## src/rtl/usb_rx_phy.sv

```systemverilog
// usb_rx_phy -- low-speed (1.5 Mb/s) USB receive front end.
//   Synchronises raw D+/D-, recovers bit timing with a simple DPLL, detects
//   SYNC, NRZI-decodes, strips stuffed bits and assembles LSB-first bytes.
//   Optional bus-reset detector is compiled in with `define USB_RX_BUS_RESET_EN.
// Ports:
//   clk        system clock (24 MHz)
//   reset_n    asynchronous active-low reset
//   d_i[1:0]   raw pins, bit1 = D-, bit0 = D+ (asynchronous to clk)
//   rx_en      0 forces the receiver to IDLE (transmitter owns the bus)
//   rx_data    last completed byte, LSB = first bit on the wire
//   rx_valid   1-cycle strobe, rx_data is new
//   rx_active  packet envelope: SYNC completion to EOP/error
//   rx_error   1-cycle strobe on stuff, EOP or line error
//   usb_reset  bus reset detected (level), 0 when the detector is not built
module usb_rx_phy #(
  parameter int CLKS_PER_BIT = 16,
  parameter int RESET_CLKS   = 60
) (
  input  logic       clk,
  input  logic       reset_n,
  input  logic [1:0] d_i,
  input  logic       rx_en,
  output logic [7:0] rx_data,
  output logic       rx_valid,
  output logic       rx_active,
  output logic       rx_error,
  output logic       usb_reset
);

  localparam int PW = $clog2(CLKS_PER_BIT);
  localparam logic [PW-1:0] PH_SAMPLE = PW'(CLKS_PER_BIT/2 - 1);
  localparam logic [PW-1:0] PH_LAST   = PW'(CLKS_PER_BIT - 1);

  localparam logic [1:0] LS_J   = 2'b10;
  localparam logic [1:0] LS_K   = 2'b01;
  localparam logic [1:0] LS_SE0 = 2'b00;
  localparam logic [1:0] LS_SE1 = 2'b11;

  typedef enum logic [2:0] {IDLE, SYNC, DATA, EOP, ERROR} state_t;

  // Synchroniser flops reset to J so a reset on an idle bus sees no edge.
  logic [1:0]    meta_q, line_q, line_prev_q;
  logic [PW-1:0] phase_q, phase_d;
  state_t        state_q, state_d;
  logic [1:0]    samp_q, samp_d;
  logic [2:0]    cnt_q, cnt_d;      // SYNC samples / EOP SE0 samples / ERROR J run
  logic [2:0]    ones_q, ones_d;
  logic [2:0]    bit_q, bit_d;
  logic [7:0]    shift_q, shift_d;
  logic [7:0]    data_q, data_d;
  logic          valid_q, valid_d;
  logic          error_q, error_d;
  logic          se0_seen_q, se0_seen_d;

  logic line_chg, sample, bit_dec, is_jk;

  assign line_chg = (line_q != line_prev_q);
  // Never sample on the cycle the counter is being realigned.
  assign sample   = !line_chg && (phase_q == PH_SAMPLE);
  assign bit_dec  = (line_q == samp_q);
  assign is_jk    = (line_q == LS_J) || (line_q == LS_K);

  always_comb begin
    if (line_chg || phase_q == PH_LAST) phase_d = '0;
    else                                phase_d = phase_q + PW'(1);
  end

  always_comb begin
    state_d    = state_q;
    samp_d     = samp_q;
    cnt_d      = cnt_q;
    ones_d     = ones_q;
    bit_d      = bit_q;
    shift_d    = shift_q;
    data_d     = data_q;
    valid_d    = 1'b0;
    error_d    = 1'b0;
    se0_seen_d = se0_seen_q;
    unique case (state_q)
      IDLE: begin
        if (line_chg && line_prev_q == LS_J && line_q == LS_K) begin
          state_d = SYNC;
          samp_d  = LS_J;
          cnt_d   = '0;
        end
      end
      SYNC: begin
        if (sample) begin
          samp_d = line_q;
          if (!is_jk) state_d = IDLE;
          else if (line_q == LS_K && samp_q == LS_K) begin
            state_d = DATA;
            ones_d  = '0;
            bit_d   = '0;
          end
          else if (cnt_q == 3'd7) state_d = IDLE;
          else cnt_d = cnt_q + 3'd1;
        end
      end
      DATA: begin
        if (sample) begin
          if (line_q == LS_SE0) begin
            state_d = EOP;
            cnt_d   = 3'd1;
          end else if (line_q == LS_SE1) begin
            error_d    = 1'b1;
            state_d    = ERROR;
            cnt_d      = '0;
            se0_seen_d = 1'b0;
          end else begin
            samp_d = line_q;
            if (ones_q == 3'd6) begin
              // Stuff bit slot: a 0 is dropped, a 1 breaks the stuffing rule.
              if (bit_dec) begin
                error_d    = 1'b1;
                state_d    = ERROR;
                cnt_d      = '0;
                se0_seen_d = 1'b0;
              end else ones_d = '0;
            end else begin
              ones_d  = bit_dec ? ones_q + 3'd1 : 3'd0;
              shift_d = {bit_dec, shift_q[7:1]};
              bit_d   = bit_q + 3'd1;
              if (bit_q == 3'd7) begin
                data_d  = {bit_dec, shift_q[7:1]};
                valid_d = 1'b1;
              end
            end
          end
        end
      end
      EOP: begin
        if (sample) begin
          if (line_q == LS_SE0 && cnt_q == 3'd1) cnt_d = 3'd2;
          else if (line_q == LS_J) begin
            state_d = IDLE;
            // 0 or 1 dribble bits are tolerated.
            error_d = (bit_q >= 3'd2);
          end else begin
            error_d    = 1'b1;
            state_d    = ERROR;
            cnt_d      = '0;
            se0_seen_d = (line_q == LS_SE0);
          end
        end
      end
      ERROR: begin
        if (sample) begin
          if (line_q == LS_SE0) begin
            se0_seen_d = 1'b1;
            cnt_d      = '0;
          end else if (line_q == LS_J) begin
            if (se0_seen_q || cnt_q == 3'd7) state_d = IDLE;
            else cnt_d = cnt_q + 3'd1;
          end else begin
            se0_seen_d = 1'b0;
            cnt_d      = '0;
          end
        end
      end
      default: state_d = IDLE;
    endcase
    if (!rx_en) begin
      state_d = IDLE;
      valid_d = 1'b0;
      error_d = 1'b0;
    end
  end

  always_ff @(posedge clk or negedge reset_n) begin
    if (!reset_n) begin
      meta_q      <= LS_J;
      line_q      <= LS_J;
      line_prev_q <= LS_J;
      phase_q     <= '0;
      state_q     <= IDLE;
      samp_q      <= LS_J;
      cnt_q       <= '0;
      ones_q      <= '0;
      bit_q       <= '0;
      shift_q     <= '0;
      data_q      <= '0;
      valid_q     <= 1'b0;
      error_q     <= 1'b0;
      se0_seen_q  <= 1'b0;
    end else begin
      meta_q      <= d_i;
      line_q      <= meta_q;
      line_prev_q <= line_q;
      phase_q     <= phase_d;
      state_q     <= state_d;
      samp_q      <= samp_d;
      cnt_q       <= cnt_d;
      ones_q      <= ones_d;
      bit_q       <= bit_d;
      shift_q     <= shift_d;
      data_q      <= data_d;
      valid_q     <= valid_d;
      error_q     <= error_d;
      se0_seen_q  <= se0_seen_d;
    end
  end

  assign rx_data   = data_q;
  assign rx_valid  = valid_q;
  assign rx_error  = error_q;
  assign rx_active = (state_q == DATA) || (state_q == EOP);

`ifdef USB_RX_BUS_RESET_EN
  localparam int RW = $clog2(RESET_CLKS + 1);
  logic [RW-1:0] se0_cnt_q;

  // Free-running: bus reset must be seen regardless of rx_en or FSM state.
  always_ff @(posedge clk or negedge reset_n) begin
    if (!reset_n)                         se0_cnt_q <= '0;
    else if (line_q != LS_SE0)            se0_cnt_q <= '0;
    else if (se0_cnt_q != RW'(RESET_CLKS)) se0_cnt_q <= se0_cnt_q + RW'(1);
  end

  assign usb_reset = (se0_cnt_q == RW'(RESET_CLKS));
`else
  assign usb_reset = 1'b0;
`endif

endmodule

```

## config.mk

```make
export PLATFORM = asap7
export DESIGN_NAME = usb_rx_phy
export DESIGN_NICKNAME = d
export VERILOG_FILES = /design/src/rtl/usb_rx_phy.sv
export SDC_FILE = /design/constraint.sdc
export NUM_CORES = 1
export LEC_CHECK = 0
export ABC_AREA = 1
export BUFFER_PORTS_ARGS = -buffer_cell BUFx4_ASAP7_75t_R
export CAP_MARGIN = 0
export CORE_ASPECT_RATIO = 1.2
export CORE_MARGIN = 1
export CORE_UTILIZATION = 59
export CORNER = WC
export DETAILED_ROUTE_END_ITERATION = 16
export PLACE_DENSITY = 0.76
export REMOVE_ABC_BUFFERS = 1
export SLEW_MARGIN = 20
export SYNTH_ARGS = -nofsm -noshare
export SYNTH_HDL_FRONTEND = slang
export SYNTH_SLANG_ARGS = --single-unit
```

## constraint.sdc

```tcl
# times in ps, capacitances in fF
create_clock -name clk -period 740 [get_ports clk]
set_input_delay 74 -clock clk [delete_from_list [all_inputs] [get_ports clk]]
set_output_delay 74 -clock clk [all_outputs]
set_load 1 [all_outputs]
```

## asap7_excerpts/config.mk

```make
# Excerpt of asap7/config.mk
# A value set with ?= is a default, which the design's own settings replace.
export DONT_USE_CELLS          = *x1p*_ASAP7* *xp*_ASAP7*
export DONT_USE_CELLS          += SDF* ICG*
export IO_PLACER_H             ?= M4
export IO_PLACER_V             ?= M5
export MIN_ROUTING_LAYER       ?= M2
export MIN_CLK_ROUTING_LAYER   ?= M4
export MAX_ROUTING_LAYER       ?= M7
```

## asap7_excerpts/tech.lef

```lef
# Excerpt of asap7/lef/asap7_tech_1x_201209.lef
LAYER M2
  TYPE ROUTING ;
  DIRECTION HORIZONTAL ;
  WIDTH 0.018 ;
  PITCH 0.045 0.036 ;
END M2
LAYER M3
  TYPE ROUTING ;
  DIRECTION VERTICAL ;
  PITCH 0.036 ;
  WIDTH 0.018 ;
END M3
LAYER M4
  TYPE ROUTING ;
  DIRECTION HORIZONTAL ;
  PITCH 0.048 ;
  WIDTH 0.024 ;
END M4
LAYER M5
  TYPE ROUTING ;
  DIRECTION VERTICAL ;
  PITCH 0.048 ;
  WIDTH 0.024 ;
END M5
LAYER M6
  TYPE ROUTING ;
  DIRECTION HORIZONTAL ;
  PITCH 0.064 ;
  WIDTH 0.032 ;
END M6
LAYER M7
  TYPE ROUTING ;
  DIRECTION VERTICAL ;
  PITCH 0.064 ;
  WIDTH 0.032 ;
  TYPE ROUTING ;
  DIRECTION VERTICAL ;
END M7
# Excerpt of asap7/lef/asap7sc7p5t_28_R_1x_220121a.lef
SITE asap7sc7p5t
  CLASS CORE ;
  SIZE 0.054 BY 0.270 ;
END asap7sc7p5t
```

## asap7_excerpts/setRC.tcl

```tcl
# Excerpt of asap7/setRC.tcl
# Resistance in kohm and capacitance in fF, per um of wire. Final timing uses extracted values instead.
set_layer_rc -layer M2 -resistance 4.62311E-02 -capacitance 1.84542E-01
set_layer_rc -layer M3 -resistance 3.63251E-02 -capacitance 1.53955E-01
set_layer_rc -layer M4 -resistance 2.03083E-02 -capacitance 1.89434E-01
set_layer_rc -layer M5 -resistance 1.93005E-02 -capacitance 1.71593E-01
set_layer_rc -layer M6 -resistance 1.18619E-02 -capacitance 1.76146E-01
set_layer_rc -layer M7 -resistance 1.25311E-02 -capacitance 1.47030E-01
set_wire_rc -signal -resistance 3.23151E-02 -capacitance 1.73323E-01
set_wire_rc -clock -resistance 5.13971E-02 -capacitance 1.44549E-01
```

## asap7_excerpts/cells.lib

```liberty
/* Parts of the Liberty data used for synthesis and timing (excerpt, values as in the source).
   Cells: for some kinds of gate, the type with the most instances after synthesis of the first run.
   Some cells of the worst setup path after layout of the first run are included. Delay tables are
   given for some arcs of that path, cut to the rows and columns near its slews and loads. Of an
   arc's conditions, only those that set its delay on the path are kept. Units and nominal
   conditions, the same in each file, are given once. Other cells, attributes and tables are
   omitted. */
/* asap7/lib/NLDM/asap7sc7p5t_AO_RVT_SS_nldm_211120.lib.gz */
library (asap7sc7p5t_AO_RVT_SS_nldm_211120) {
  delay_model : table_lookup;
  capacitive_load_unit (1,ff);
  leakage_power_unit : "1pW";
  time_unit : "1ps";
  voltage_unit : "1V";
  nom_temperature : 100;
  nom_voltage : 0.63;
  operating_conditions (PVT_0P63V_100C) {
    process : 1;
    temperature : 100;
    voltage : 0.63;
  }
  lu_table_template (delay_template_7x7_x1) {
    variable_1 : input_net_transition;
    variable_2 : total_output_net_capacitance;
  }
  cell (AO21x2_ASAP7_75t_R) {
    area : 0.10206;
    pin (Y) {
      direction : output;
      function : "(A1 * A2) + (B)";
      max_capacitance : 92.16;
      timing () {
        related_pin : "A2";
        timing_sense : positive_unate;
        timing_type : combinational;
        cell_rise (delay_template_7x7_x1) {
          index_1 ("40, 80, 160");
          index_2 ("1.44, 2.88");
          values ( \
            "40.4318, 46.1308", \
            "50.1129, 56.0026", \
            "63.6053, 69.4848" \
          );
        }
      }
    }
    pin (A1) {
      direction : input;
      capacitance : 0.514953;
    }
    pin (A2) {
      direction : input;
      capacitance : 0.529686;
    }
    pin (B) {
      direction : input;
      capacitance : 0.530288;
    }
  }
}
/* asap7/lib/NLDM/asap7sc7p5t_INVBUF_RVT_SS_nldm_220122.lib.gz */
library (asap7sc7p5t_INVBUF_RVT_SS_nldm_211120) {
  lu_table_template (delay_template_7x7_x1) {
    variable_1 : input_net_transition;
    variable_2 : total_output_net_capacitance;
  }
  cell (INVx1_ASAP7_75t_R) {
    area : 0.04374;
    leakage_power () {
      value : 707.158;
    }
    pin (Y) {
      direction : output;
      function : "!A";
      max_capacitance : 46.08;
    }
    pin (A) {
      direction : input;
      capacitance : 0.578766;
    }
  }
  cell (INVx3_ASAP7_75t_R) {
    area : 0.0729;
    pin (Y) {
      direction : output;
      function : "!A";
      max_capacitance : 92.16;
      timing () {
        related_pin : "A";
        timing_sense : negative_unate;
        timing_type : combinational;
        cell_fall (delay_template_7x7_x1) {
          index_1 ("40, 80");
          index_2 ("1.44, 2.88");
          values ( \
            "14.9617, 19.5175", \
            "19.9924, 26.2912" \
          );
        }
      }
    }
    pin (A) {
      direction : input;
      capacitance : 1.64217;
    }
  }
}
/* asap7/lib/NLDM/asap7sc7p5t_SEQ_RVT_SS_nldm_220123.lib */
library (asap7sc7p5t_SEQ_RVT_SS_nldm_220123) {
  lu_table_template (delay_template_7x7) {
    variable_1 : input_net_transition;
    variable_2 : total_output_net_capacitance;
  }
  cell (DFFASRHQNx1_ASAP7_75t_R) {
    area : 0.37908;
    leakage_power () {
      value : 4004.39;
    }
    pin (QN) {
      direction : output;
      function : "IQN";
      max_capacitance : 46.08;
      timing () {
        related_pin : "CLK";
        timing_sense : non_unate;
        timing_type : rising_edge;
        cell_fall (delay_template_7x7) {
          index_1 ("20, 40, 80");
          index_2 ("5.76, 11.52, 23.04, 46.08");
          values ( \
            "129.978, 162.66, 220.817, 332.963", \
            "136.878, 169.595, 227.733, 339.94", \
            "147.952, 180.674, 238.76, 350.848" \
          );
        }
      }
    }
    pin (CLK) {
      direction : input;
      capacitance : 0.433982;
    }
    pin (D) {
      direction : input;
      capacitance : 0.527811;
    }
    pin (RESETN) {
      direction : input;
      capacitance : 0.704025;
    }
    pin (SETN) {
      direction : input;
      capacitance : 1.02641;
    }
    ff (IQN,IQNN) {
      clear : "!SETN";
      clocked_on : "CLK";
      next_state : "!D";
      preset : "!RESETN";
    }
  }
}
/* asap7/lib/NLDM/asap7sc7p5t_SIMPLE_RVT_SS_nldm_211120.lib.gz */
library (asap7sc7p5t_SIMPLE_RVT_SS_nldm_211120) {
  lu_table_template (delay_template_7x7_x1) {
    variable_1 : input_net_transition;
    variable_2 : total_output_net_capacitance;
  }
  cell (AND2x4_ASAP7_75t_R) {
    area : 0.1458;
    pin (Y) {
      direction : output;
      function : "(A * B)";
      max_capacitance : 184.32;
      timing () {
        related_pin : "B";
        timing_sense : positive_unate;
        timing_type : combinational;
        cell_fall (delay_template_7x7_x1) {
          index_1 ("10, 20");
          index_2 ("5.76, 11.52, 23.04");
          values ( \
            "33.4569, 41.3343, 55.7993", \
            "37.0414, 44.9391, 59.4154" \
          );
        }
      }
    }
    pin (A) {
      direction : input;
      capacitance : 0.952813;
    }
    pin (B) {
      direction : input;
      capacitance : 0.914873;
    }
  }
  cell (NAND2x1_ASAP7_75t_R) {
    area : 0.08748;
    leakage_power () {
      value : 1019.9;
    }
    pin (Y) {
      direction : output;
      function : "(!A) + (!B)";
      max_capacitance : 46.08;
    }
    pin (A) {
      direction : input;
      capacitance : 0.924899;
    }
    pin (B) {
      direction : input;
      capacitance : 0.924444;
    }
  }
  cell (NAND2x2_ASAP7_75t_R) {
    area : 0.1458;
    pin (Y) {
      direction : output;
      function : "(!A) + (!B)";
      max_capacitance : 92.16;
      timing () {
        related_pin : "A";
        timing_sense : negative_unate;
        timing_type : combinational;
        cell_rise (delay_template_7x7_x1) {
          index_1 ("20, 40");
          index_2 ("2.88, 5.76");
          values ( \
            "24.9434, 34.3372", \
            "32.4294, 42.0363" \
          );
        }
      }
    }
    pin (A) {
      direction : input;
      capacitance : 1.79122;
    }
    pin (B) {
      direction : input;
      capacitance : 1.91095;
    }
  }
  cell (NOR2x1_ASAP7_75t_R) {
    area : 0.08748;
    leakage_power () {
      value : 1352.53;
    }
    pin (Y) {
      direction : output;
      function : "(!A * !B)";
      max_capacitance : 46.08;
    }
    pin (A) {
      direction : input;
      capacitance : 0.940205;
    }
    pin (B) {
      direction : input;
      capacitance : 0.955654;
    }
  }
  cell (NOR2x2_ASAP7_75t_R) {
    area : 0.1458;
    pin (Y) {
      direction : output;
      function : "(!A * !B)";
      max_capacitance : 92.16;
      timing () {
        related_pin : "B";
        timing_sense : negative_unate;
        timing_type : combinational;
        cell_fall (delay_template_7x7_x1) {
          index_1 ("20, 40");
          index_2 ("1.44, 2.88, 5.76, 11.52");
          values ( \
            "15.6109, 19.4243, 26.5561, 40.7421", \
            "20.764, 25.9905, 34.0992, 48.1849" \
          );
        }
      }
    }
    pin (A) {
      direction : input;
      capacitance : 1.81013;
    }
    pin (B) {
      direction : input;
      capacitance : 1.92722;
    }
  }
  cell (XOR2x2_ASAP7_75t_R) {
    area : 0.16038;
    pin (Y) {
      direction : output;
      function : "(A * !B) + (!A * B)";
      max_capacitance : 92.16;
      timing () {
        related_pin : "B";
        timing_sense : negative_unate;
        timing_type : combinational;
        when : "A";
        cell_rise (delay_template_7x7_x1) {
          index_1 ("80, 160");
          index_2 ("1.44, 2.88");
          values ( \
            "69.838, 75.7896", \
            "83.8464, 89.8655" \
          );
        }
      }
    }
    pin (A) {
      direction : input;
      capacitance : 0.847255;
    }
    pin (B) {
      direction : input;
      capacitance : 0.901156;
    }
  }
}
```

# After elaboration in Yosys (flattened, before gate mapping)

Cells that the tools add are included.

Register bits after elaboration: 43
Bits in latches: 0
RAM bits: 0
Memory bits (read-only): 0
Input port bits: 5
Output and inout bits: 12
Word-level logic and storage cells: 185
Memories kept: 0

$add $sub $neg: 4
$mul: 0
Divide/modulo/power cells: 0
Order comparisons: 1
Eq/ne operators: 51
Shift operators: 0
Muxes and demuxes: 88
Bitwise gates (word level): 3
Reductions and logical operators: 24

Operators by type and width:

| kind                | count |
|---|---|
| $mux 3              | 48 |
| $ne 3x3->1 const B  | 14 |
| $pmux 3 s5          | 2 |
| $ne 2x2->1 const B  | 14 |
| $mux 1              | 27 |
| $reduce_and 8->1    | 2 |
| $ne 5x5->1 const B  | 3 |
| $reduce_and 13->1   | 1 |
| $eq 3x3->1 const B  | 4 |
| $ne 4x4->1 const B  | 3 |
| $pmux 3 s2          | 2 |
| $reduce_and 12->1   | 1 |
| $reduce_and 6->1    | 2 |
| $mux 2              | 5 |
| $reduce_and 10->1   | 1 |
| $add 3x1->3 const B | 3 |
| $eq 2x2->1 const B  | 3 |
| $eq 3x1->1 const B  | 2 |
| $eq 3x2->1 const B  | 2 |
| $pmux 2 s3          | 1 |
| $reduce_bool 3->1   | 2 |
| $logic_and 1x1->1   | 5 |
| $reduce_and 5->1    | 1 |
| $reduce_bool 5->1   | 1 |
| other kinds (16)    | 22 |

# Longest topological paths before layout

Gate-level depths: netlist of the first run.

Word-level depth: 8
Gate-level depth with buffers: 10
Mapped depth without buffers: 9

# Least setup slack after synthesis of the first run

OpenSTA, ideal clock, no wires.

Path kind: reg2reg
Start point: register line_q[1]
End point: register data_q[7], in the netlist rx_data[7]
Library setup time: 11.9 ps
Data arrival time: 422.0 ps
Required time: 728.1 ps
Slack: 306.1 ps
Cell stages (with the launch flop): 10
Buffers on the path: 2
Period minus slack after synthesis: 433.9 ps
Cell sequence: DFFASRHQNx1 -> BUFx12f -> XNOR2x1 -> NOR2x1 -> AND2x2 -> AND2x4 -> NAND2x2 -> BUFx12f -> NOR2x1 -> AO21x2

Word-level cells in the longest chain between the ends: 4
Elaborated cells on any way between the ends: 9
Classes of those cells: eq/ne (3); bitwise (2); reduce/logical (4)

Ends and longest elaborated chain:

| what                       | RTL line | text |
|---|---|---|
| from (decl)                | 42       | `logic [1:0] meta_q, line_q, line_prev_q;` |
| from (signal assigned)     | 188      | `line_q <= meta_q;` |
| $ne 2x2->1                 | 57       | `assign line_chg = (line_q != line_prev_q);` |
| $logic_not 1->1            | 59       | `assign sample = !line_chg && (phase_q == PH_SAMPLE);` |
| $logic_and 1x1->1          | 59       |  |
| $reduce_and 6->1 (no line) | -        |  |
| to (signal assigned)       | 197      | `data_q <= data_d;` |
| to (decl)                  | 50       | `logic [7:0] data_q, data_d;` |

Several ways; a longest one is shown, not always the timed one.
A chain may end at the register's enable or synchronous reset.

# Worst setup path in the final report of the first run

Ends and elaborated chain as after synthesis.

# The excerpt's cells in the synthesized netlist of the first run

Instances and area:

| cell                          | count | total area (um2) |
|---|---|---|
| INVx1                         | 47    | 2.056 |
| DFFASRHQNx1                   | 42    | 15.921 |
| NAND2x1                       | 32    | 2.799 |
| NOR2x1                        | 30    | 2.624 |
| XOR2x2                        | 5     | 0.802 |
| NAND2x2                       | 2     | 0.292 |
| INVx3                         | 2     | 0.146 |
| AND2x4                        | 1     | 0.146 |
| NOR2x2                        | 1     | 0.146 |
| AO21x2                        | 1     | 0.102 |
| types not in the excerpt (25) | 132   | 15.440 |
| total                         | 295   | 40.474 |

# Slew, load and delay along the final worst setup path of the first run

With extracted wires. A load is pins plus wire; the timer also models wire resistance, so a delay can differ from the table's value at that load.

Path kind: reg2reg
Clock arrival at the launching flip-flop: 81.1 ps

Arc by arc:

| cell        | arc       | transitions  | wire delay to the input (ps) | slew at the input (ps) | fanout | output load (fF) | cell delay (ps) | output arrival (ps) |
|---|---|---|---|---|---|---|---|---|
| DFFASRHQNx1 | CLK to QN | rise to fall | 0.0                          | 59.5                   | 11     | 11.58            | 174.0           | 255.1 |
| XOR2x2      | B to Y    | fall to rise | 2.3                          | 146.4                  | 1      | 1.97             | 83.6            | 341.0 |
| NOR2x2      | B to Y    | rise to fall | 0.1                          | 27.7                   | 4      | 3.82             | 24.2            | 365.3 |
| NAND2x2     | A to Y    | fall to rise | 0.4                          | 37.2                   | 4      | 4.84             | 37.7            | 403.5 |
| INVx3       | A to Y    | rise to fall | 0.5                          | 48.5                   | 2      | 1.56             | 16.4            | 420.4 |
| AND2x4      | B to Y    | fall to fall | 0.1                          | 16.7                   | 15     | 13.51            | 45.5            | 466.0 |
| NAND2x2     | B to Y    | fall to rise | 1.9                          | 43.4                   | 17     | 14.34            | 67.0            | 534.9 |
| AO21x2      | A2 to Y   | rise to rise | 1.6                          | 117.2                  | 1      | 0.58             | 52.9            | 589.4 |

Data arrival time: 589.5 ps
Required time: 797.2 ps
Slack: 207.7 ps

==> reports/metrics.csv, run 1 <==
metric;value;unit
coreArea;66.88;um2
synthesis.area;40.47;um2
arrival;589;ps
layout_commonest_cell;INVx1;
num_io_pins;17;
row_count;33;
first_global_vias;2344;
reg2reg_from;line_q[1]$_DFF_PN1_;
hpwl;476.8;um
overflow;0;
power.internal;61.78;uW
clock_latency;82;ps
startpoint_type;flip-flop;
totalWireLength;594;um
hold_path_class;in -> async;
fp.dieW;9.560;um
drtIter0Drc;72;
firstDrtPassIters;3;
synth_seq_cells;42;
wl_per_cell;1.418;um
stdcell_count;419;
drc;0;
r2r_end;rx_data[7]$_DFFE_PN0P_;
io_buffers;15;
antenna_cells;0;
drtAntennaViolNets;0;
rsz0062_at_grt;false;
layout-drive-gt1-share;18.13;%
area_growth;11.92;%
cts_resized;0;
maxSlewViolCount;0;
nFillCells;361;
slew_headroom;40.33;%
setup_viol;0;
avgViaCountPerCell;5.902;
cts_inserted_buffers;5;
p_leak;0.4613;uW
grt_pass1_wl;1037;um
fin_skew;8.874;ps
grt_use_total;7.511;%
gp_congestion;0.5480;
root_buffer;BUFx2;
design.die.area;105.8;um2
dieHeight;11.07;um
p_comb_share;32.8;%
cp_max_fo;17;
hold_viol;0;
cp-end-kind;flip-flop;
p_seq_share;39.5;%
clk_pin_slew;62;ps
max_slew.worst_pin.slew;191.0;ps
clock_path_buffers;2;
multi_input_area;20.72;um2
mostFrequentLayoutCells;47 x INVx1, 42 x DFFASRHQNx1, 42 x TIEHIx1, 32 x NAND2x1, 30 x NOR2x1;
fmax;1.879;GHz
avgSynthCellArea;0.1372;um2
synthTopCellsByArea;DFFASRHQNx1 39%, OAI21x1 8.4%, NAND2x1 6.9%, NOR2x1 6.5%, NAND3x1 5.5%;
grt_max_degree;43;
fin_nets;357;
synth_warnings;1;
max_cap_violations;0;
fin_crit_sh;71.93;%
r2r_setup_slack;208;ps
p_switching;42.33;uW
power_switching_share;40.48;%
critical_path_class;reg -> reg;
crit_required;797;ps
synth_top_area_share;39.34;%
peakVddDrop;0.8075;mV
vias;2473;
r2r_cells;7;
dp_cells;409;
htreeDepth;2;
ys_seq_area_share;39.34;%
min_period;532.3;ps
cts_tree;built;
clock_power_share;27.7;%
status;completed;
p_per_area;2308;nW/um2
synth_cells;295;
synth_top_area_cell;DFFASRHQNx1;
ys_types;35;
fin_tns_setup;0;ps
register_area;15.92;um2
initial_core_util;60.52;%
cts_num_sinks;42;
==> how the worst max path moves through the flow <==
stage                                        end           startpoint  slack (ps)
after floorplan           rx_data[7]$_DFFE_PN0P_  line_q[1]$_DFF_PN1_         247
after global placement    rx_data[7]$_DFFE_PN0P_  line_q[1]$_DFF_PN1_         226
after detailed placement  rx_data[7]$_DFFE_PN0P_  line_q[1]$_DFF_PN1_         218
after CTS                 rx_data[7]$_DFFE_PN0P_  line_q[1]$_DFF_PN1_         209
after global routing      rx_data[1]$_DFFE_PN0P_  line_q[1]$_DFF_PN1_         188
final                     rx_data[7]$_DFFE_PN0P_  line_q[1]$_DFF_PN1_         208
==> logic make-up after synthesis <==
logic type      synth area share, %
other cells                  0.2161
compound gates                18.26
simple gates                  28.10
flops                         39.34
xor+xnor                      4.827
buf+inv                       9.258
==> sequential cells by signal (all words and copies together) (netlist names) <==
register / cells
cnt_q: 3
rx_error: 1
bit_q: 3
rx_data: 8
line_prev_q: 2
meta_q: 2
ones_q: 3
shift_q: 7
state_q: 3
phase_q: 4
line_q: 2
rx_valid: 1
se0_seen_q: 1
samp_q: 2
==> area by class of cell <==
| cell class | count | share of cell area (%) |
|---|---|---|
| flip-flops and latches | 42 | 35.15 |
| tie cells | 43 | 4.152 |
| well taps | 66 | 4.248 |
| repair buffers | 17 | 3.701 |
| multi-input cells | 190 | 45.74 |
| clock inverters | 1 | 0.2253 |
| clock buffers | 7 | 1.416 |
| inverters | 53 | 5.375 |
==> cell usage after synthesis <==
cell type / n
XOR2x1: 1
OA21x2: 6
AO21x2: 1
XNOR2x1: 1
NOR2x2: 1
INVx3: 2
TIEHIx1: 1
TIELOx1: 1
NOR2x1: 30
XNOR2x2: 5
AO21x1: 22
INVx1: 47
NOR3x1: 2
NAND3x2: 2
AND3x1: 11
AO22x1: 2
BUFx3: 1
DFFASRHQNx1: 42
AND2x4: 1
OR3x1: 2
AND4x1: 1
AOI21x1: 8
XOR2x2: 5
BUFx6f: 2
AOI211x1: 1
OR4x1: 1
BUFx2: 2
BUFx12f: 3
INVx2: 4
NAND3x1: 14
NAND2x2: 2
OAI21x1: 29
AND2x2: 8
NAND2x1: 32
OR2x2: 2
==> worst max-delay path, stage by stage (launching register included) <==
cell,delay [ps]
DFFASRHQNx1,174
XOR2x2,84
NOR2x2,24
NAND2x2,38
INVx3,16
AND2x4,45
NAND2x2,67
AO21x2,53
==> metal layers <==
layer	wire, um	share of wire [%]	global-route usage (%)	vias to the layer above
M1	-	-	-	994
M2	229	39	17.32	1367
M3	312	53	15.78	97
M4	42	7.1	2.017	15
M5	8	1.3	1.361	0
M6	0	0	0	0
M7	0	0	0	-
==> timing repair <==
| action | in CTS | in global routing |
|---|---|---|
| setup buffers | 0 | 0 |
| hold buffers | 2 | 0 |
| hold endpoints to repair | 2 | 0 |
==> stage by stage <==
stage	hold slack (ps)	total power, uW	setup slack [ps]	util, %	instance area [um2]
after detailed placement	69.30	76.35	217.6	66.41	44.41
final	8.402	104.6	207.7	67.73	45.30
after global routing	8.604	108.4	187.6	67.73	45.30
after floorplan	31.16	71.88	247.3	-	40.96
after global placement	67.88	76.28	226.3	66.41	44.41
after CTS	10.04	104.8	208.5	67.73	45.30
==> power by group through the flow <==
stage | Combinational, uW | Sequential [uW] | Clock, uW
after global placement | 34.0 | 42.3 | 0
after CTS | 34.2 | 41.2 | 29.4
after floorplan | 30.1 | 41.8 | 0
final | 34.3 | 41.3 | 29.0
after detailed placement | 34.0 | 42.4 | 0
after global routing | 36.1 | 41.6 | 30.7
(Power assumes the default switching activity.)
==> run 2: changes to the inputs <==
==> constraint.sdc (replaced) <==
# times in ps, capacitances in fF
create_clock -name clk -period 495 [get_ports clk]
set_input_delay 49.5 -clock clk [delete_from_list [all_inputs] [get_ports clk]]
set_output_delay 49.5 -clock clk [all_outputs]
set_load 1 [all_outputs]
==> reports/metrics.csv, run 2 (synthesized netlist as in run 1, its figures left out) <==
metric;value;unit
p_per_area;3422;nW/um2
wl_per_cell;1.429;um
cp-end-kind;flip-flop;
firstDrtPassIters;4;
r2r_cells;6;
fin_tns_setup;0;ps
maxSlewViolCount;0;
startpoint_type;flip-flop;
setup_viol;0;
layout-drive-gt1-share;21.47;%
avgViaCountPerCell;5.961;
setup_slack;16.47;ps
finalInstanceArea;46.42;um2
drtAntennaViolNets;0;
antenna_cells;0;
area_growth;14.70;%
htreeDepth;2;
clock_path_buffers;2;
critical_path_class;reg -> reg;
max_slew.worst_pin.slew;160.4;ps
fin_skew;9.941;ps
min_period;478.5;ps
reg2reg_from;state_q[2]$_DFFE_PN0P_;
gp_congestion;0.5723;
initial_core_util;60.52;%
dp_slack;17.90;ps
cts_inserted_buffers;5;
p_leak;0.4825;uW
cp_max_fo;17;
cts_resized;0;
fp.dieW;9.560;um
overflow;0;
fmax;2.090;GHz
r2r_end;rx_data[7]$_DFFE_PN0P_;
status;completed;
drtIter0Drc;35;
crit_required;555;ps
hold_viol;0;
fin_nets;372;
cts_num_sinks;42;
max_cap_violations;0;
dieHeight;11.07;um
coreArea;66.88;um2
placed_area;45.14;um2
hpwl;497.2;um
num_io_pins;17;
drc;0;
row_count;33;
grt_max_degree;43;
grt_pass1_wl;1055;um
design.die.area;105.8;um2
mostFrequentLayoutCells;47 x INVx1, 42 x DFFASRHQNx1, 42 x TIEHIx1, 32 x NAND2x1, 30 x NOR2x1;
first_global_vias;2410;
layout_commonest_cell;INVx1;
clk_pin_slew;67;ps
cts_tree;built;
totalWireLength;620;um
slew_headroom;49.86;%
io_buffers;15;
vias;2587;
largest_reg_flops;8;
hold_path_class;in -> async;
arrival;538;ps
clock_latency;85;ps
peakVddDrop;1.359;mV
root_buffer;BUFx2;
fin_crit_sh;96.67;%
r2r_setup_slack;16;ps
rsz0062_at_grt;false;
grt_use_total;7.779;%
run 2: cell types whose count changed in the layout (fill, tap and decap cells not counted):
cell / change
BUFx2: +13
INVx6: +1
BUFx3: +1
INVx5: -1
INVx3: +1
run 2: per-stage QoR:
step                      hold slack [ps]  utilization [%]  std cells  total power, uW
after floorplan                     6.658                -        328            107.3
after global placement              68.05            67.50        419            115.1
after detailed placement            68.07            67.50        419            115.7
after CTS                           4.980            69.17        432            160.0
after global routing                2.848            69.41        434            165.4
final                               1.085            69.41        434            158.8
run 2: worst max path at each step:
stage / end / cells past startpoint / from
2_1_floorplan: rx_data[7]$_DFFE_PN0P_ / 7 / line_q[1]$_DFF_PN1_
3_3_place_gp: rx_data[7]$_DFFE_PN0P_ / 7 / line_q[1]$_DFF_PN1_
3_5_place_dp: rx_data[7]$_DFFE_PN0P_ / 7 / line_q[1]$_DFF_PN1_
4_1_cts: rx_data[7]$_DFFE_PN0P_ / 7 / line_q[1]$_DFF_PN1_
5_1_grt: se0_seen_q$_DFFE_PN0P_ / 9 / line_q[0]$_DFF_PN0_
6_report: rx_data[7]$_DFFE_PN0P_ / 6 / state_q[2]$_DFFE_PN0P_
run 2: final cells by class:
cell class | count | area, um2
Inverter | 53 | 2.435
Clock buffer | 6 | 0.5686
Timing Repair Buffer | 32 | 2.785
Fill cell | 384 | 20.46
Tie cell | 43 | 1.881
Clock inverter | 2 | 0.1895
Multi-Input combinational cell | 190 | 20.72
Sequential cell | 42 | 15.92
Tap cell | 66 | 1.925
run 2: where the power goes:
part / switching [uW] / internal [uW] / leakage (uW) / total [uW]
logic: 32.1 / 21.8 / 0.389 / 54.3
clock network: 27.3 / 16.8 / 0.0121 / 44.1
registers: 6.06 / 54.3 / 0.0816 / 60.4
run 2: layer usage:
layer	track usage, %	up-vias	routed length [um]
M1	-	1025	-
M5	2.042	0	15
M7	0	-	0
M4	2.176	17	44
M3	16.33	108	330
M2	17.29	1437	229
M6	0	0	0
run 2: repair_timing:
action                     CTS  global route
hold endpoints to repair    40             0
setup buffers                0             2
setup endpoints to repair    0             5
hold buffers                 5             0
run 2: worst max-delay path, cell delays in order, from the launching register on:
cell and delay (ps):
DFFASRHQNx1 148, NAND3x2 67, NOR2x1 38, AND2x2 39
AND2x4 42, NAND2x2 65, AO21x2 53
==> run 3: changes to the inputs <==
--- a/config.mk
+++ b/config.mk
@@ -10,10 +10,11 @@
 export CAP_MARGIN = 0
 export CORE_ASPECT_RATIO = 1.2
 export CORE_MARGIN = 1
-export CORE_UTILIZATION = 59
+export CORE_UTILIZATION = 56
 export CORNER = WC
 export DETAILED_ROUTE_END_ITERATION = 16
-export PLACE_DENSITY = 0.76
+export MAX_ROUTING_LAYER = M5
+export PLACE_DENSITY = 0.73
 export REMOVE_ABC_BUFFERS = 1
 export SLEW_MARGIN = 20
 export SYNTH_ARGS = -nofsm -noshare
==> reports/metrics.csv, run 3 (synthesized netlist as in run 1, its figures left out) <==
metric;value;unit
status;completed;
clock_latency;83;ps
num_io_pins;17;
max_stage_delay;132;ps
dieHeight;11.31;um
cts_num_sinks;42;
fin_crit_sh;96.29;%
worstSetupPathDepth;8;
drc;0;
area_growth;15.89;%
r2r_cells;8;
clock_path_buffers;2;
row_count;34;
clk_pin_slew;63;ps
cts_inserted_buffers;5;
nFillCells;410;
mostFrequentLayoutCells;47 x INVx1, 42 x DFFASRHQNx1, 42 x TIEHIx1, 32 x NAND2x1, 30 x NOR2x1;
arrival;559;ps
wl_m4;39;um
clock_power_share;29.2;%
p_seq_share;37.1;%
wl_m3;361;um
crit_required;578;ps
max_cap_violations;0;
io_buffers;15;
cpMaxStageDelayCell;DFFASRHQNx1;
power_switching_share;40.20;%
avgViaCountPerCell;5.868;
cts_resized;0;
fmax;2.098;GHz
cp.buffers_inverters;2;
hpwl;514.3;um
hold_path_class;in -> async;
coreArea;70.89;um2
p_per_area;3480;nW/um2
fin_skew;9.720;ps
layout-drive-gt1-share;22.10;%
layout_commonest_cell;INVx1;
startpoint_type;flip-flop;
drtAntennaViolNets;0;
grt_pass1_wl;1090;um
p_switching;65.61;uW
gp_congestion;0.5811;
overflow;0;
cts_tree;built;
first_global_vias;2466;
min_period;476.6;ps
fp.dieW;9.760;um
drtIter0Drc;39;
cp-end-kind;flip-flop;
m2_length;244;um
crit_chain;BUFx2 > XNOR2x2 > NAND2x1 > OAI21x1 > NAND3x1 > INVx1 > NAND2x1 > OAI21x1;
design.die.area;110.4;um2
initial_core_util;57.10;%
grt_use_total;9.969;%
largest_reg_flops;8;
dp_slack;17.17;ps
rsz0062_at_grt;false;
p_leak;0.4931;uW
grt_max_degree;43;
hold_viol;0;
slew_headroom;52.21;%
peakVddDrop;1.673;mV
setup_viol;0;
firstDrtPassIters;2;
power.internal;97.12;uW
critical_path_class;reg -> reg;
root_buffer;BUFx2;
maxSlewViolCount;0;
highest_layer;M5;
totalWireLength;656;um
antenna_cells;0;
critPathTopFamily;simple AND/OR/NAND/NOR gates;
wl_per_cell;1.494;um
p_comb_share;33.7;%
htreeDepth;2;
cp_max_fo;5;
fin_nets;375;
setup_slack;18.36;ps
vias;2576;
fin_tns_setup;0;ps
max_slew.worst_pin.slew;152.9;ps
## run 3: changes by cell type in the layout (fill, tap and decap cells not counted), sizes merged
cell / previous run / this run
INV: 55 / 54
BUF: 38 / 42
## run 3: worst reg2reg max path, stage by stage (launching register included)
cell and delay (ps):
DFFASRHQNx1 132, BUFx2 51, XNOR2x2 55, NAND2x1 48, OAI21x1 45, NAND3x1 58
INVx1 28, NAND2x1 36, OAI21x1 23
## run 3: layout make-up
type	instances	area [um2]	share of cell area [%]
flip-flops and latches	42	15.92	33.94
clock inverters	1	0.08748	0.1865
multi-input cells	190	20.72	44.17
tie cells	43	1.881	4.010
repair buffers	35	3.135	6.683
inverters	53	2.435	5.191
clock buffers	7	0.7436	1.585
well taps	68	1.983	4.228
## run 3: stage by stage
step                area [um2]  power (uW)  std cells  hold slack [ps]  utilization [%]
finish                   46.90       163.2        439            6.139            66.17
global route             46.90       168.6        439            5.631            66.17
floorplan                40.96       107.3        328            6.658                -
CTS                      46.32       163.1        433            8.829            65.34
global placement         45.13       115.5        420            68.04            63.66
detailed placement       45.13       116.1        420            68.07            63.66
## run 3: what timing repair did
item                       CTS  global route
setup buffers                0             6
hold buffers                 5             0
hold endpoints to repair    40             0
setup endpoints to repair    0             8
## run 3: final timing paths
| kind | start | end | slack, ps |
|---|---|---|---|
| max in group asynchronous | reset_n | meta_q[1]$_DFF_PN1_ | 399 |
| worst max-delay path | line_q[0]$_DFF_PN0_ | cnt_q[0]$_DFFE_PN0P_ | 18 |
| worst min register to register | meta_q[1]$_DFF_PN1_ | line_q[1]$_DFF_PN1_ | 67 |
| min in group clk | d_i[0] | meta_q[0]$_DFF_PN0_ | 21 |
| worst max register to register | line_q[0]$_DFF_PN0_ | cnt_q[0]$_DFFE_PN0P_ | 18 |
| worst min-delay path | reset_n | rx_data[6]$_DFFE_PN0P_ | 6 |
## run 3: power groups by stage
stage	clock [uW]	combinational (uW)	sequential (uW)
after floorplan	0	44.8	62.5
after global placement	0	53.3	62.2
after detailed placement	0	53.8	62.3
after CTS	48.0	54.4	60.7
after global routing	50.1	57.5	61.0
final	47.7	54.9	60.6
## run 3: metal layers
metal	vias up	track usage [%]
M1	1030	-
M2	1428	15.67
M3	105	17.52
M4	13	2.101
M5	0	1.567
M6	0	-
M7	-	-
